--- config.mk ---
export PLATFORM = ihp-sg13g2
export DESIGN_NAME = dmem_access_seq
export DESIGN_NICKNAME = d
export VERILOG_FILES = /design/src/rtl/dmem_access_seq.sv
export SDC_FILE = /design/constraint.sdc
export NUM_CORES = 1
export LEC_CHECK = 0
export ABC_CLOCK_PERIOD_IN_PS = 2200
export BUFFER_PORTS_ARGS = -buffer_cell sg13g2_buf_1
export CAP_MARGIN = 20
export CORE_UTILIZATION = 43
export DETAILED_ROUTE_END_ITERATION = 7
export GPL_ROUTABILITY_DRIVEN = 0
export PLACE_DENSITY = 0.77
export SLEW_MARGIN = 20
export SYNTH_ARGS = -nofsm -noshare
export SYNTH_HDL_FRONTEND = slang
export SYNTH_SLANG_ARGS = --single-unit
--- constraint.sdc ---
create_clock -name clk -period 2.2 [get_ports clk]
set_clock_uncertainty 0.15 [all_clocks]
set_input_delay 0.11 -clock clk [delete_from_list [all_inputs] [get_ports clk]]
set_output_delay 0.11 -clock clk [all_outputs]
set_load 0.02 [all_outputs]
--- src/rtl/dmem_access_seq.sv ---
// Sequences EX/MEM data-memory accesses into registered strobes with WAIT_CYCLES wait states.
// Stalls the pipeline from acceptance until DONE; illegal read+write requests pulse err instead.
module dmem_access_seq #(
  parameter int WAIT_CYCLES = 2,
  parameter int ADDR_W      = 32,
  parameter int DATA_W      = 32
) (
  input  logic              clk,
  input  logic              rst,
  input  logic              mem_en,
  input  logic              rd_n,
  input  logic              wr_n,
  input  logic [ADDR_W-1:0] addr,
  input  logic [DATA_W-1:0] wdata,
  output logic              stall,
  output logic [DATA_W-1:0] rdata,
  output logic              rdata_valid,
  output logic              err,
  output logic              DmemREB,
  output logic              DmemWEB,
  output logic [ADDR_W-1:0] DmemAddr,
  output logic [DATA_W-1:0] DmemWData,
  input  logic [DATA_W-1:0] DmemRData
);

  typedef enum logic [1:0] {IDLE, READ, WRITE, DONE} state_t;

  localparam logic [3:0] WAIT_LD = 4'(WAIT_CYCLES);

  state_t     state, state_nxt;
  logic [3:0] cnt;
  logic       acc_rd, acc_wr, last;

  assign last = (cnt == 4'd0);

  always_ff @(posedge clk or posedge rst) begin
    if (rst) state <= IDLE;
    else     state <= state_nxt;
  end

  always_comb begin
    state_nxt = state;
    acc_rd    = 1'b0;
    acc_wr    = 1'b0;
    stall     = 1'b0;
    err       = 1'b0;
    case (state)
      IDLE: begin
        if (mem_en && !rd_n && wr_n) begin
          acc_rd    = 1'b1;
          state_nxt = READ;
        end else if (mem_en && rd_n && !wr_n) begin
          acc_wr    = 1'b1;
          state_nxt = WRITE;
        end else if (mem_en && !rd_n && !wr_n) begin
          err = 1'b1;
        end
        stall = acc_rd | acc_wr;
      end
      READ, WRITE: begin
        stall = 1'b1;
        if (last) state_nxt = DONE;
      end
      DONE:    state_nxt = IDLE;
      default: state_nxt = IDLE;
    endcase
    // Reset must silence the combinational outputs even while a request is presented.
    if (rst) begin
      stall = 1'b0;
      err   = 1'b0;
    end
  end

  always_ff @(posedge clk or posedge rst) begin
    if (rst) begin
      cnt         <= 4'd0;
      DmemREB     <= 1'b1;
      DmemWEB     <= 1'b1;
      DmemAddr    <= '0;
      DmemWData   <= '0;
      rdata       <= '0;
      rdata_valid <= 1'b0;
    end else begin
      rdata_valid <= 1'b0;
      if (acc_rd) begin
        DmemAddr <= addr;
        cnt      <= WAIT_LD;
        DmemREB  <= 1'b0;
      end
      if (acc_wr) begin
        DmemAddr  <= addr;
        DmemWData <= wdata;
        cnt       <= WAIT_LD;
        DmemWEB   <= 1'b0;
      end
      if (state == READ || state == WRITE) begin
        if (last) begin
          DmemREB <= 1'b1;
          DmemWEB <= 1'b1;
          if (state == READ) begin
            rdata       <= DmemRData;
            rdata_valid <= 1'b1;
          end
        end else begin
          cnt <= cnt - 4'd1;
        end
      end
    end
  end

endmodule

==> results of run 1 <==
cells in the final DEF (no fill, tap or decap), drive strengths merged, types with 2 or more instances in the layout:
| cell | instances |
|---|---|
| a21oi | 4 |
| a22oi | 3 |
| buf | 250 |
| dfrbpq | 105 |
| dlygate4sd3 | 102 |
| inv | 15 |
| mux2 | 97 |
| nand2 | 2 |
| nand2b | 4 |
| nand3 | 3 |
| nand3b | 2 |
| nor2 | 7 |
| nor4 | 3 |
| o21ai | 2 |
| or2 | 2 |
sequential cells by signal (all words and copies together) (netlist names):
| signal | cells |
|---|---|
| state | 2 |
| rdata_valid | 1 |
| DmemWEB | 1 |
| rdata | 32 |
| cnt | 4 |
| DmemWData | 32 |
| DmemAddr | 32 |
| DmemREB | 1 |
cells in the mapped netlist:
library cell | instances | share of area (%)
buf_8 | 3 | 0.95
buf_2 | 6 | 0.73
a21oi_1 | 4 | 0.49
a22oi_1 | 3 | 0.44
xnor2_1 | 1 | 0.19
buf_1 | 1 | 0.097
o21ai_1 | 2 | 0.24
nor3_1 | 1 | 0.12
nand3b_1 | 2 | 0.34
nor4_1 | 2 | 0.29
and3_1 | 1 | 0.17
nand2_1 | 2 | 0.19
nor2_1 | 6 | 0.58
nor4_2 | 1 | 0.29
buf_4 | 1 | 0.19
xor2_1 | 1 | 0.19
mux2_1 | 97 | 24
nand3_1 | 3 | 0.36
nor2_2 | 1 | 0.15
inv_1 | 8 | 0.58
or2_1 | 2 | 0.24
nand2b_1 | 4 | 0.49
dfrbpq_1 | 105 | 69
or4_1 | 1 | 0.19
through the flow:
| step | total power (µW) | area [µm²] | worst slack, ns |
|---|---|---|---|
| after floorplan | 5458 | 7468 | 0.8133 |
| after global placement | 6153 | 9014 | 0.6741 |
| after detailed placement | 6220 | 9014 | 0.5664 |
| after CTS | 7349 | 11110 | 0.5471 |
| after global routing | 7658 | 11110 | 0.4388 |
| final | 7320 | 11110 | 0.5875 |
path summary, 6_finish.rpt:
path,slack [ns],end,cells after the start
max,0.59,rdata[10],4
min,0.16,cnt[3],2
max reg2reg,0.59,rdata[10],4
min reg2reg,0.16,cnt[3],2
max in group asynchronous,0.92,rdata[5],6
min in group asynchronous,0.29,DmemAddr[4],3
metal layers:
layer   GRT usage (%)  up-vias  part of all wire (%)
Metal4              0        0                  0.43
Metal3          12.97       22                    43
Metal5              0        -                     0
Metal2          22.36     1469                    57
Metal1              -     1686                     -
final cells by class:
| class | count | area share [%] |
|---|---|---|
| clock buffers | 17 | 3.528 |
| clock inverters | 7 | 0.3430 |
| inverters | 8 | 0.4083 |
| multi-input cells | 134 | 19.19 |
| flip-flops and latches | 105 | 46.30 |
| repair buffers | 335 | 30.23 |
worst max-delay path, stage by stage (launching register included):
cell and delay, ns:
dfrbpq_1 0.24, nor4_2 0.29, nand3_1 0.37, buf_1 0.26, mux2_1 0.18
cell families after synthesis:
kind of cell | synth area share (%)
muxes | 23.57
and+or+nand+nor | 3.427
xor gates and xnor gates | 0.3888
buffers and inverters | 2.552
DFF | 68.90
AOI/OAI and AO/OA | 1.165
where the power goes:
part           total (µW)  internal (µW)  switching, µW
sequential           4190           3860            332
clock                1010            558            450
combinational        2120            985           1140
what timing repair did:
| action | 4_1_cts | 5_1_grt |
|---|---|---|
| hold endpoints to repair | 101 | 0 |
| hold buffers | 102 | 0 |
| setup buffers | 0 | 0 |
==> results.tsv, run 1 <==
metric	value	unit
status	complete, but fails checks	
failing checks	max-fanout violations	
IO Count	202	
setup tns final	0	ns
Max Root-Sink Buffers	2	
Metal3 wire length	7573	µm
syn_area_per_cell	28.94	µm²
max-fanout violation count	1	
Power Dens Cells	658.9	nW/µm²
TritonCTS clock tree	built	
antenna fix cells	0	
Reg area	5144	µm²
Tap Cells	0	
clk sinks	105	
Final Hold Vio Count	0	
Synth Warn #	1	
placed cell count	480	
Fmax	620.2	MHz
synthesized flop and latch total	105	
Overall Global Routing Usage	8.558	%
RSZ-0062 raised after global routing	false	
GRT overflow	0	
Setup-failing EPs final	0	
hold path start	cnt[3]	
post-synth cell types	24	
Leak	0.4625	µW
Worst-path clk slew	0.04	ns
Slew Limit Fails	0	
clk root buf	buf_4	
vias in the first global route	3540	
Post-Syn Instances	258	
post-CTS sizing	0	
maxcap violations	0	
H-tree depth	4	
Mapped Nets	359	
Clk Latency, worst-skew pair	0.33	ns
Die W	166.8	µm
first drt pass iteration count	4	
cell area after synthesis	7466	µm²
final non-filler cell total	606	
DPL Wire Length	12650	µm
first-pass GRT wire length	26630	µm
multi-input logic area	2132	µm²
Die Ht	166.8	µm
share of cells above drive strength 1	3.465	%
CP Launch Type	register	
Routed Metal2 length	9964	µm
Worst setup EP type	register	
WP data arrival	1.67	ns
die area	27810	µm²
Slew Limit Headroom	85.68	%
Worst R2R Start	cnt[0]	
starting DRC count in detailed routing	106	
via count	3177	
DRC errors left	0	
FILL cells	732	
VDD IR max	5.623	mV
total CTS buffers	17	
Rows	34	
drt total wl	17610	µm
required time of the critical path	2.26	ns
initial antenna violation count	0	
final period utilization	73.30	%
DRT antenna net count	0	
critical path startpoint	cnt[0]	
DR WL Metal4	76	µm
crit-path max FO	8	
Setup CP Type	register to register	
drt via density	5.243	
minimum clock period	1.612	ns
number of port buffers	201	
core area	16840	µm²
wire length per cell	29.06	µm
area grow syn2layout	48.80	%
pin count of the biggest net entering global routing	17	
Final Util	65.97	%
nets@finish	702	
Starting Density	44.33	%
post-synthesis sequential area ratio	68.90	%
worst hold path class	register to register	
Hold Worst Slack	0.1595	ns
Worst Max-Slew Pin Slew	0.3592	ns
No activity file was read; power rests on OpenSTA's default activity.
==> inputs of run 2 (changes only) <==
--- a/config.mk
+++ b/config.mk
@@ -5,7 +5,7 @@
 export SDC_FILE = /design/constraint.sdc
 export NUM_CORES = 1
 export LEC_CHECK = 0
-export ABC_CLOCK_PERIOD_IN_PS = 2200
+export ABC_CLOCK_PERIOD_IN_PS = 1400
 export BUFFER_PORTS_ARGS = -buffer_cell sg13g2_buf_1
 export CAP_MARGIN = 20
 export CORE_UTILIZATION = 43
==> constraint.sdc (replaced) <==
create_clock -name clk -period 1.4 [get_ports clk]
set_clock_uncertainty 0.15 [all_clocks]
set_input_delay 0.07 -clock clk [delete_from_list [all_inputs] [get_ports clk]]
set_output_delay 0.07 -clock clk [all_outputs]
set_load 0.02 [all_outputs]
==> run 2 against run 1 <==
  * The flow still finishes with violations (max-fanout violations)
  * Final cell count increased by 0.99%
  * Combinational power grew 61%
  * Critical endpoint is now stall
  * Clock power rose by 55%
  * Hold slack worse by 0.021 ns
==> results.tsv, run 2 (synthesized netlist as in run 1, its figures left out) <==
metric	value	unit
status	complete, but fails checks	
failing checks	max-fanout violations	
Hold Worst Slack	0.1385	ns
pre-CTS WS	0.07844	ns
DRC errors left	0	
drt total wl	18150	µm
minimum clock period	1.317	ns
Starting Density	44.33	%
maxcap violations	0	
Power Dens Cells	1027	nW/µm²
switching share of power	26.14	%
Overall Global Routing Usage	8.735	%
Rows	34	
first-pass GRT wire length	27220	µm
TritonCTS clock tree	built	
DRT antenna net count	0	
H-tree depth	4	
Fmax	759.4	MHz
Setup CP Type	input pin to output port	
GRT overflow	0	
wire length per cell	29.65	µm
Setup-failing EPs final	0	
Leak	0.4572	µW
Die Ht	166.8	µm
max-fanout violation count	1	
most frequent cells in the layout	buf_1, dfrbpq_1, dlygate4sd3_1	
Final Hold Vio Count	0	
commonest non-fill, non-tap cell in the layout	buf_1	
share of cells above drive strength 1	6.536	%
Reg power frac	57.0	%
RSZ-0062 raised after global routing	false	
number of port buffers	201	
FILL cells	719	
via count	3229	
WP data arrival	1.10	ns
VDD IR max	12.49	mV
vias in the first global route	3522	
starting DRC count in detailed routing	92	
final period utilization	94.06	%
DR WL Metal4	272	µm
Int Power	8540	µW
drt via density	5.276	
clk sinks	105	
Die W	166.8	µm
die area	27810	µm²
Metal3 wire length	7421	µm
Routed Metal2 length	10450	µm
worst hold path class	input pin to register	
IO Count	202	
setup tns final	0	ns
clk root buf	buf_4	
crit-path max FO	4	
Comb power frac	29.5	%
Worst Max-Slew Pin Slew	0.2810	ns
Max Root-Sink Buffers	2	
Worst-path clk slew	0.04	ns
Slew Limit Headroom	88.79	%
Clk Latency, worst-skew pair	0.33	ns
Slew Limit Fails	0	
clock power share	13.5	%
Setup WS post-layout	0.08314	ns
switching power of the nets	3023	µW
antenna fix cells	0	
pin count of the biggest net entering global routing	17	
core area	16840	µm²
multi-input logic area	2136	µm²
area grow syn2layout	50.79	%
nets@finish	708	
first drt pass iteration count	4	
CP Launch Type	input pin	
Tap Cells	0	
initial antenna violation count	0	
total CTS buffers	17	
Reg area	5146	µm²
Worst setup EP type	output port	
required time of the critical path	1.18	ns
DPL Wire Length	12450	µm
Top Registers	DmemAddr (32), DmemWData (32), rdata (32)	
## run 2: changes by cell type in the layout (fill, tap and decap cells not counted)
cell and delta:
dfrbpq_2 +1, buf_4 +2, dfrbpq_1 -1, buf_1 -11, nor2_1 -1, nor2_2 +1
buf_8 +4, buf_2 +11
## run 2: power groups by stage
stage	sequential, µW	combinational (µW)	clock, µW
after floorplan	7300	1270	0
after global placement	6580	3140	0
after detailed placement	6600	3190	0
after CTS	6570	3390	1610
after global routing	6720	3640	1710
final	6590	3410	1570
## run 2: stage by stage
step	std cells	total power, µW	util [%]	area, µm²
2_1_floorplan	258	8577	-	7468
4_1_cts	612	11570	66.81	11250
6_report	612	11560	66.85	11260
5_1_grt	612	12070	66.85	11260
3_3_place_gp	485	9717	54.30	9145
3_5_place_dp	485	9794	54.30	9145
## run 2: routing by layer
metal   vias up  share of wire [%]  global-route usage, %
Metal5        -                  0                      0
Metal4        0                1.5                 0.3262
Metal1     1702                  -                      -
Metal2     1497                 58                  23.28
Metal3       30                 41                  12.64
## run 2: final timing paths
| path | start | end | slack [ns] | cells past startpoint |
|---|---|---|---|---|
| setup reg to reg | cnt[0] | rdata[20] | 0.12 | 5 |
| setup / recovery | wr_n | stall | 0.08 | 7 |
| hold reg to reg | cnt[3] | cnt[3] | 0.16 | 2 |
| min in group asynchronous | rst | DmemAddr[4] | 0.30 | 3 |
| max in group asynchronous | rst | rdata[0] | 0.36 | 5 |
| hold / removal | wdata[28] | DmemWData[28] | 0.14 | 3 |
## run 2: critical path: stages
cell and delay [ns]:
dlygate4sd3_1 0.36, buf_1 0.11, xor2_1 0.14, and3_1 0.17, nor2_1 0.07, nor2_1 0.06, buf_2 0.12
## run 2: timing repair
item	CTS	global route
pin swaps	1	0
hold buffers	102	0
setup buffers	1	0
hold endpoints to repair	103	0
endpoints found under the setup margin	1	16
resized for setup	1	4
## run 2: area by class of cell
class                           instances  area share (%)
Inverter                                8          0.4029
Timing Repair Buffer                  341           31.10
Clock buffer                           17           3.481
Multi-Input combinational cell        134           18.97
Clock inverter                          7          0.3384
Sequential cell                       105           45.70
==> inputs of run 3 (changes only) <==
--- a/config.mk
+++ b/config.mk
@@ -8,6 +8,7 @@
 export ABC_CLOCK_PERIOD_IN_PS = 1400
 export BUFFER_PORTS_ARGS = -buffer_cell sg13g2_buf_1
 export CAP_MARGIN = 20
+export CORE_MARGIN = 20
 export CORE_UTILIZATION = 43
 export DETAILED_ROUTE_END_ITERATION = 7
 export GPL_ROUTABILITY_DRIVEN = 0
==> run 3 against run 2 <==
  * The flow still finishes with violations (max-fanout violations)
  * Non-clock buffer count grew 3
  * Sequential cell count is the same
  * Clock power is essentially flat
  * Core utilization shrank 0.53 points
==> results.tsv, run 3 (synthesized netlist as in run 1, its figures left out) <==
metric	value	unit
Setup-failing EPs final	0	
pin count of the biggest net entering global routing	17	
setup tns final	0	ns
Setup CP Type	input pin to output port	
minimum clock period	1.308	ns
commonest non-fill, non-tap cell in the layout	buf_1	
Slew Limit Headroom	91.02	%
TritonCTS clock tree	built	
most frequent cells in the layout	buf_1, dfrbpq_1, dlygate4sd3_1	
die area	29500	µm²
via count	3230	
worst hold path class	input pin to register	
final non-filler cell total	615	
max-fanout violation count	1	
Final Hold Vio Count	0	
total CTS buffers	17	
status	complete, but fails checks	
GRT overflow	0	
Slew Limit Fails	0	
FILL cells	749	
Worst Max-Slew Pin Slew	0.2251	ns
DPL Wire Length	13410	µm
CP Capture Point	stall	
required time of the critical path	1.18	ns
DRT antenna net count	0	
CP Launch Type	input pin	
design area	11210	µm²
Worst R2R Start	cnt[0]	
core area	16900	µm²
Die W	171.8	µm
placed cell count	488	
Clk Latency, worst-skew pair	0.33	ns
Max Root-Sink Buffers	2	
Tap Cells	0	
Overall Global Routing Usage	8.530	%
final period utilization	93.46	%
critical path startpoint	wr_n	
clk sinks	105	
WP data arrival	1.09	ns
antenna fix cells	0	
Cell Area, Placed	9099	µm²
H-tree depth	4	
Worst setup EP type	output port	
Fmax	764.3	MHz
Hold Worst Slack	0.1413	ns
number of port buffers	201	
starting DRC count in detailed routing	152	
drt via density	5.252	
R2R cell count	5	
Top Registers	DmemAddr (32), DmemWData (32), rdata (32)	
vias in the first global route	3574	
share of cells above drive strength 1	5.366	%
reg2reg end	rdata[1]	
Final Util	66.32	%
Rows	34	
DRC errors left	0	
failing checks	max-fanout violations	
Die Ht	171.8	µm
VDD IR max	9.985	mV
drt total wl	18710	µm
nets@finish	711	
clk root buf	buf_4	
wire length per cell	30.43	µm
RSZ-0062 raised after global routing	false	
Worst R2R Setup Slack	0.09	ns
Power Dens Cells	1032	nW/µm²
IO Count	202	
first-pass GRT wire length	27380	µm
Leak	0.4570	µW
Worst-path clk slew	0.04	ns
crit-path max FO	4	
area grow syn2layout	50.13	%
Starting Density	44.17	%
initial antenna violation count	0	
first drt pass iteration count	4	
maxcap violations	0	
## run 3: critical path: stages
cell,delay (ns)
dlygate4sd3_1,0.35
buf_1,0.11
xor2_1,0.14
and3_1,0.18
nor2_1,0.07
nor2_1,0.06
buf_2,0.11
## run 3: layer usage
| metal | routed length, µm | track usage [%] |
|---|---|---|
| Metal5 | 0 | 0 |
| Metal4 | 244 | 0.3440 |
| Metal3 | 7991 | 12.83 |
| Metal2 | 10480 | 22.05 |
## run 3: worst min path at each step
stage	slack, ns	to	from	cells after the start
after floorplan	0.04	state[0]	wr_n	2
after global placement	0.11	DmemWData[27]	wdata[27]	2
after detailed placement	0.11	DmemWData[18]	wdata[18]	2
after CTS	0.11	DmemAddr[4]	addr[4]	3
after global routing	0.12	DmemWData[27]	wdata[27]	3
final	0.14	DmemWData[19]	wdata[19]	3
## run 3: power by group
part	switching, µW	internal [µW]	total, µW
Sequential	521	6070	6590
Clock	688	876	1560
Combinational	1840	1580	3420
Total	3040	8520	11600
## run 3: metrics by stage
step           power [µW]  worst slack (ns)
2_1_floorplan        8577           0.05325
3_3_place_gp         9723            0.1571
3_5_place_dp         9833           0.09221
4_1_cts             11620           0.04220
5_1_grt             12100           0.01773
6_report            11570           0.09161
## run 3: layout make-up
type | count | area, µm² | share of cell area (%)
Multi-Input combinational cell | 134 | 2136 | 19.05
Inverter | 8 | 45.36 | 0.4047
Clock inverter | 7 | 38.10 | 0.3399
Sequential cell | 105 | 5146 | 45.90
Timing Repair Buffer | 344 | 3453 | 30.80
Clock buffer | 17 | 391.9 | 3.496
## run 3: timing repair
| item | 4_1_cts | 5_1_grt |
|---|---|---|
| hold buffers | 102 | 0 |
| setup buffers | 1 | 0 |
| endpoints found under the hold margin | 104 | 0 |
| pin swaps | 1 | 0 |
| gates resized for setup | 1 | 2 |
| setup endpoints to repair | 1 | 1 |
